`src/rtl/alu_sequencer_if.sv`:
```
// Handshake and adder bus between the sequencer, its requester, the adder unit and the register file.
interface alu_sequencer_if;
    logic       start;
    logic [7:0] instr;
    logic [7:0] b_in;
    logic [7:0] c_in;
    logic [7:0] adder_sum;
    logic       adder_carry;
    logic [7:0] adder_b;
    logic [7:0] adder_c;
    logic [7:0] result;
    logic       we_a;
    logic       we_d;
    logic       flag_sign;
    logic       flag_zero;
    logic       flag_carry;
    logic       busy;
    logic       done;
    logic       illegal;

    // Requester side: issues instructions and hosts the adder unit.
    modport master (
        output start, instr, b_in, c_in, adder_sum, adder_carry,
        input  adder_b, adder_c, result, we_a, we_d,
               flag_sign, flag_zero, flag_carry, busy, done, illegal
    );

    // Sequencer side.
    modport slave (
        input  start, instr, b_in, c_in, adder_sum, adder_carry,
        output adder_b, adder_c, result, we_a, we_d,
               flag_sign, flag_zero, flag_carry, busy, done, illegal
    );
endinterface

```
`src/rtl/alu_sequencer.sv`:
```
// Multi-cycle ALU controller: decode 1000 r fff, hold operands on the shared
// adder for a settle interval, then latch result/flags and strobe A or D.
module alu_sequencer #(
    parameter int unsigned SETTLE_CYCLES = 4
) (
    input  logic           clk,
    input  logic           reset,
    alu_sequencer_if.slave bus
);
    localparam int unsigned CNT_W = $clog2(SETTLE_CYCLES + 1);

    typedef enum logic [1:0] {IDLE, SELECT, SETTLE, LATCH} state_t;

    localparam logic [2:0] FN_ADD = 3'd0;
    localparam logic [2:0] FN_INC = 3'd1;
    localparam logic [2:0] FN_AND = 3'd2;
    localparam logic [2:0] FN_OR  = 3'd3;
    localparam logic [2:0] FN_XOR = 3'd4;
    localparam logic [2:0] FN_NOT = 3'd5;
    localparam logic [2:0] FN_SHL = 3'd6;
    localparam logic [2:0] FN_CLR = 3'd7;

    state_t           state_q,   state_nxt;
    logic [CNT_W-1:0] cnt_q,     cnt_nxt;
    logic [7:0]       b_q,       b_nxt;
    logic [7:0]       c_q,       c_nxt;
    logic [7:0]       adc_q,     adc_nxt;
    logic [2:0]       fn_q,      fn_nxt;
    logic             dest_q,    dest_nxt;
    logic [7:0]       result_q,  result_nxt;
    logic             sign_q,    sign_nxt;
    logic             zero_q,    zero_nxt;
    logic             carry_q,   carry_nxt;
    logic             we_a_q,    we_a_nxt;
    logic             we_d_q,    we_d_nxt;
    logic             busy_q,    busy_nxt;
    logic             done_q,    done_nxt;
    logic             illegal_q, illegal_nxt;
    logic [7:0]       res_c;
    logic             cry_c;

    // Function unit: arithmetic comes from the adder, the rest is local logic.
    always_comb begin
        res_c = 8'h00;
        cry_c = 1'b0;
        case (fn_q)
            FN_ADD, FN_INC: begin
                res_c = bus.adder_sum;
                cry_c = bus.adder_carry;
            end
            FN_AND: res_c = b_q & c_q;
            FN_OR:  res_c = b_q | c_q;
            FN_XOR: res_c = b_q ^ c_q;
            FN_NOT: res_c = ~b_q;
            FN_SHL: res_c = {b_q[6:0], b_q[7]};
            FN_CLR: res_c = 8'h00;
            default: res_c = 8'h00;
        endcase
    end

    // Next-state and next-output logic.
    always_comb begin
        state_nxt   = state_q;
        cnt_nxt     = cnt_q;
        b_nxt       = b_q;
        c_nxt       = c_q;
        adc_nxt     = adc_q;
        fn_nxt      = fn_q;
        dest_nxt    = dest_q;
        result_nxt  = result_q;
        sign_nxt    = sign_q;
        zero_nxt    = zero_q;
        carry_nxt   = carry_q;
        busy_nxt    = busy_q;
        we_a_nxt    = 1'b0;
        we_d_nxt    = 1'b0;
        done_nxt    = 1'b0;
        illegal_nxt = 1'b0;
        case (state_q)
            IDLE: begin
                if (bus.start) begin
                    if (bus.instr[7:4] == 4'b1000) begin
                        b_nxt     = bus.b_in;
                        c_nxt     = bus.c_in;
                        adc_nxt   = (bus.instr[2:0] == FN_INC) ? 8'h01 : bus.c_in;
                        fn_nxt    = bus.instr[2:0];
                        dest_nxt  = bus.instr[3];
                        busy_nxt  = 1'b1;
                        state_nxt = SELECT;
                    end else begin
                        illegal_nxt = 1'b1;
                    end
                end
            end
            SELECT: begin
                cnt_nxt   = CNT_W'(SETTLE_CYCLES);
                state_nxt = SETTLE;
            end
            SETTLE: begin
                cnt_nxt = cnt_q - CNT_W'(1);
                if (cnt_q <= CNT_W'(1)) begin
                    state_nxt = LATCH;
                end
            end
            LATCH: begin
                result_nxt = res_c;
                carry_nxt  = cry_c;
                zero_nxt   = (res_c == 8'h00);
                sign_nxt   = res_c[7];
                we_a_nxt   = ~dest_q;
                we_d_nxt   = dest_q;
                done_nxt   = 1'b1;
                busy_nxt   = 1'b0;
                state_nxt  = IDLE;
            end
            default: state_nxt = IDLE;
        endcase
    end

    // State and output registers; reset aborts any operation in flight.
    always_ff @(posedge clk) begin
        if (reset) begin
            state_q   <= IDLE;
            cnt_q     <= '0;
            b_q       <= 8'h00;
            c_q       <= 8'h00;
            adc_q     <= 8'h00;
            fn_q      <= 3'd0;
            dest_q    <= 1'b0;
            result_q  <= 8'h00;
            sign_q    <= 1'b0;
            zero_q    <= 1'b0;
            carry_q   <= 1'b0;
            we_a_q    <= 1'b0;
            we_d_q    <= 1'b0;
            busy_q    <= 1'b0;
            done_q    <= 1'b0;
            illegal_q <= 1'b0;
        end else begin
            state_q   <= state_nxt;
            cnt_q     <= cnt_nxt;
            b_q       <= b_nxt;
            c_q       <= c_nxt;
            adc_q     <= adc_nxt;
            fn_q      <= fn_nxt;
            dest_q    <= dest_nxt;
            result_q  <= result_nxt;
            sign_q    <= sign_nxt;
            zero_q    <= zero_nxt;
            carry_q   <= carry_nxt;
            we_a_q    <= we_a_nxt;
            we_d_q    <= we_d_nxt;
            busy_q    <= busy_nxt;
            done_q    <= done_nxt;
            illegal_q <= illegal_nxt;
        end
    end

    assign bus.adder_b    = b_q;
    assign bus.adder_c    = adc_q;
    assign bus.result     = result_q;
    assign bus.flag_sign  = sign_q;
    assign bus.flag_zero  = zero_q;
    assign bus.flag_carry = carry_q;
    assign bus.we_a       = we_a_q;
    assign bus.we_d       = we_d_q;
    assign bus.busy       = busy_q;
    assign bus.done       = done_q;
    assign bus.illegal    = illegal_q;
endmodule

```
`src/flat_wrapper.sv`:
```
// flat-port wrapper written by rule: the top's interface ports become plain ports
module alu_sequencer_flat 
#(
    parameter int unsigned SETTLE_CYCLES = 4
)
  (clk, reset, bus_start, bus_instr, bus_b_in, bus_c_in, bus_adder_sum, bus_adder_carry, bus_adder_b, bus_adder_c, bus_result, bus_we_a, bus_we_d, bus_flag_sign, bus_flag_zero, bus_flag_carry, bus_busy, bus_done, bus_illegal);
  alu_sequencer_if bus_i ();
  input  logic clk;
  input  logic reset;
  input wire logic [$bits(bus_i.start)-1:0] bus_start;
  input wire logic [$bits(bus_i.instr)-1:0] bus_instr;
  input wire logic [$bits(bus_i.b_in)-1:0] bus_b_in;
  input wire logic [$bits(bus_i.c_in)-1:0] bus_c_in;
  input wire logic [$bits(bus_i.adder_sum)-1:0] bus_adder_sum;
  input wire logic [$bits(bus_i.adder_carry)-1:0] bus_adder_carry;
  output wire logic [$bits(bus_i.adder_b)-1:0] bus_adder_b;
  output wire logic [$bits(bus_i.adder_c)-1:0] bus_adder_c;
  output wire logic [$bits(bus_i.result)-1:0] bus_result;
  output wire logic [$bits(bus_i.we_a)-1:0] bus_we_a;
  output wire logic [$bits(bus_i.we_d)-1:0] bus_we_d;
  output wire logic [$bits(bus_i.flag_sign)-1:0] bus_flag_sign;
  output wire logic [$bits(bus_i.flag_zero)-1:0] bus_flag_zero;
  output wire logic [$bits(bus_i.flag_carry)-1:0] bus_flag_carry;
  output wire logic [$bits(bus_i.busy)-1:0] bus_busy;
  output wire logic [$bits(bus_i.done)-1:0] bus_done;
  output wire logic [$bits(bus_i.illegal)-1:0] bus_illegal;
  assign bus_i.start = bus_start;
  assign bus_i.instr = bus_instr;
  assign bus_i.b_in = bus_b_in;
  assign bus_i.c_in = bus_c_in;
  assign bus_i.adder_sum = bus_adder_sum;
  assign bus_i.adder_carry = bus_adder_carry;
  assign bus_adder_b = bus_i.adder_b;
  assign bus_adder_c = bus_i.adder_c;
  assign bus_result = bus_i.result;
  assign bus_we_a = bus_i.we_a;
  assign bus_we_d = bus_i.we_d;
  assign bus_flag_sign = bus_i.flag_sign;
  assign bus_flag_zero = bus_i.flag_zero;
  assign bus_flag_carry = bus_i.flag_carry;
  assign bus_busy = bus_i.busy;
  assign bus_done = bus_i.done;
  assign bus_illegal = bus_i.illegal;
  alu_sequencer #(.SETTLE_CYCLES(SETTLE_CYCLES)) u_core (.clk(clk), .reset(reset), .bus(bus_i));
endmodule
```
`config.mk`:
```
export PLATFORM = ihp-sg13g2
export DESIGN_NAME = alu_sequencer_flat
export DESIGN_NICKNAME = d
export VERILOG_FILES = /design/src/rtl/alu_sequencer_if.sv /design/src/rtl/alu_sequencer.sv /design/src/flat_wrapper.sv
export SDC_FILE = /design/constraint.sdc
export NUM_CORES = 1
export LEC_CHECK = 0
export BUFFER_PORTS_ARGS = -buffer_cell sg13g2_buf_2
export CAP_MARGIN = 10
export CORE_UTILIZATION = 55
export DETAILED_ROUTE_END_ITERATION = 8
export PLACE_DENSITY = 0.78
export SLEW_MARGIN = 20
export SYNTH_ARGS = -nofsm -noshare
export SYNTH_HDL_FRONTEND = slang
export SYNTH_SLANG_ARGS = --single-unit
```
`constraint.sdc`:
```
create_clock -name clk -period 2.5 [get_ports clk]
set_input_delay 0.5 -clock clk [delete_from_list [all_inputs] [get_ports clk]]
set_output_delay 0.5 -clock clk [all_outputs]
set_load 0.02 [all_outputs]
```
==> impl_metrics.ini <==
[outcome]
status = completed

[clock_tree]
postCtsSetupRepairBufs = 0
clock_sinks = 48
cts-root-buf = buf_4
numCtsBuffers = 9
clkTransAtPathRegs_ns = 0.04
insertion_delay_ns = 0.22
cts_resized = 0
cts_tree = built
htree_levels = 3
clockBufferDepth = 2
cts_hold_buf = 0

[grt]
grt.overflow.total = 0
grt_pass1_wl_um = 15000
antenna_found_initial = 0
grt_start_max_net_pins = 9
grt_pass1_vias = 2539
grt_usage_pct = 8.03

[logic_synthesis]
ys_seq_area_share_pct = 48.1
yosys_warnings = 1
synth_seq_cells = 48
synth_cells = 324
yosysUniqueCellTypes = 31
avgSynthCellArea_um2 = 15.1
synth_area_um2 = 4890

[worst_hold_path]
min_from = u_core.dest_q
hold_end = u_core.bus.we_a
hold_class = flip-flop to flip-flop
holdPathStages = 1

[placed_design]
post-dp-hpwl_um = 7720
dpl_worst_slack_ns = 0.943
numPortBuffers = 67
gp_congestion = 0.507

[timing]
hold_viol = 0
finalSetupTns_ns = 0
setup_viol = 0
timing.hold.ws_ns = 0.276
max_slew_margin_pct = 87.8
setup_ws_ns = 1.06
max_freq_mhz = 693
worst_pin_slew_ns = 0.306
drv_fanout = 0
rsz0062_at_grt = no
finalClockSkew_ns = 0.00327
slew_violations = 0
period_needed_ns = 1.44
period_share_pct = 57.7

[route]
drt-total-wl_um = 9370
route.detailed.drc = 0
vias_per_cell = 5.47
drt-pass1-iter-count = 4
drt-wirelength-per-cell_um = 20.7
drt_iter0_drc = 153
ant_nets = 0
num_vias = 2477

[layout]
drive_gt1_share_pct = 18.3
num_antenna_cells = 0
final_cell_mix = buf_2, nand2_1, dfrbpq_1, tiehi, a21oi_1
area_delta_synth_final_pct = 20.5
final_common_cell = buf_2
fill_cells = 465
nNetsFinal = 491

[floorplan]
nWellTaps = 0
dieArea_um2 = 16700
ioPinCount = 68
die_y_um = 129
die_x_um = 129
core_um2 = 8490
start_util_pct = 57.5
std_cell_rows = 24

[pwr]
power.density_nw_per_um2 = 242
ir_worst_vdd_mv = 2.49
p_leak_uw = 0.180
total_power_uw = 1430

[critical_path]
cp_slowest_cell = dfrbpq_1
cp.arrival_ns = 1.54
reg2regPathDepth = 8
cp_cell_sequence = buf_1 -> buf_1 -> nor2b_2 -> a221oi_1 -> a21o_2 -> and4_1 -> nand4_1 -> o21ai_1
regToRegSetupSlack_ns = 1.06
cpMostUsedCell = buf_1
max_stage_delay_ns = 0.22
crit_type = flip-flop to flip-flop
reg2reg_to = u_core.bus.flag_zero
r2r-start = u_core.fn_q[0]
required_ns = 2.59
crit_fanout = 8
endpoint_kind = flip-flop
start_kind = flip-flop

[job]
drv_cap = 0
## worst max path at each step
stage	slack, ns	endpoint	start	cells past startpoint
2_1_floorplan	1.25	u_core.bus.adder_b[4]	bus_instr[7]	7
5_1_grt	0.87	u_core.bus.flag_zero	u_core.fn_q[1]	8
3_5_place_dp	0.94	u_core.fn_q[1]	bus_instr[7]	8
4_1_cts	1.05	u_core.bus.flag_zero	u_core.fn_q[1]	8
3_3_place_gp	0.97	u_core.bus.adder_c[4]	bus_instr[7]	8
6_report	1.06	u_core.bus.flag_zero	u_core.fn_q[0]	8
## flip-flops by register name, indices dropped and copies added (netlist names), 2 cells and up
signal / flops
u_core.bus.adder_c: 8
u_core.cnt_q: 3
u_core.bus.result: 7
u_core.c_q: 8
u_core.bus.adder_b: 8
u_core.fn_q: 3
u_core.state_q: 2
## per-stage QoR
stage	util, %	cell area [um2]	cells
after floorplan	-	5230	371
after global placement	67.8	5760	444
after global routing	69.3	5890	453
after CTS	69.3	5890	453
after detailed placement	67.8	5760	444
final	69.3	5890	453
## cells by family after synthesis
kind of cell / share of synthesized area, %
DFF: 48.1
AOI/OAI and AO/OA: 17.2
muxes: 0.371
buffers and inverters: 7.39
and+or+nand+nor: 26.2
xor gates and xnor gates: 0.594
other: 0.149
## routing by layer
layer | wire (um) | GRT usage (%) | share of wire, %
Metal2 | 5210 | 21.1 | 56
Metal3 | 3960 | 12.1 | 42
Metal4 | 198 | 0 | 2.1
Metal5 | 4 | 0 | 0.043
## layout make-up
class	instances	area (um2)	area share, %
Multi-Input combinational cell	240	2170	36.8
Sequential cell	48	2350	40.0
Inverter	11	63.5	1.08
Timing Repair Buffer	97	826	14.0
Tie cell	48	348	5.92
Clock buffer	9	131	2.22
## synthesized netlist by cell type
cell / n / area (um2)
nand2_1: 66 / 479
dfrbpq_1: 48 / 2350
a21oi_1: 40 / 363
o21ai_1: 28 / 254
nand3_1: 18 / 163
nor2_1: 18 / 131
buf_1: 11 / 79.8
a22oi_1: 10 / 108
and2_1: 9 / 81.6
inv_1: 9 / 49.0
nor2b_1: 8 / 72.6
nand3b_1: 7 / 88.9
a221oi_1: 6 / 87.1
buf_2: 6 / 54.4
nand2b_1: 6 / 54.4
nor3_1: 6 / 54.4
buf_4: 5 / 72.6
or2_1: 5 / 45.4
nand4_1: 3 / 32.7
buf_16: 2 / 90.7
inv_2: 2 / 14.5
xnor2_1: 2 / 29.0
a21o_1: 1 / 12.7
a21o_2: 1 / 14.5
and4_1: 1 / 14.5
mux2_1: 1 / 18.1
nor2_2: 1 / 10.9
nor2b_2: 1 / 12.7
nor3_2: 1 / 16.3
nor4_2: 1 / 21.8
tiehi: 1 / 7.26
## critical path: cells and delay by family, from the launching register on
family / cells / cell delay [ns]
buf+inv: 2 / 0.34
flops: 1 / 0.22
compound gates: 3 / 0.38
simple gates: 3 / 0.35
## power by group
group	internal [uW]	switching (uW)	total (uW)
Combinational	34.7	47.9	82.6
Sequential	1050	6.15	1060
Clock	132	155	287
Total	1220	209	1430
Note: power is estimated with default switching activity, not from simulation.
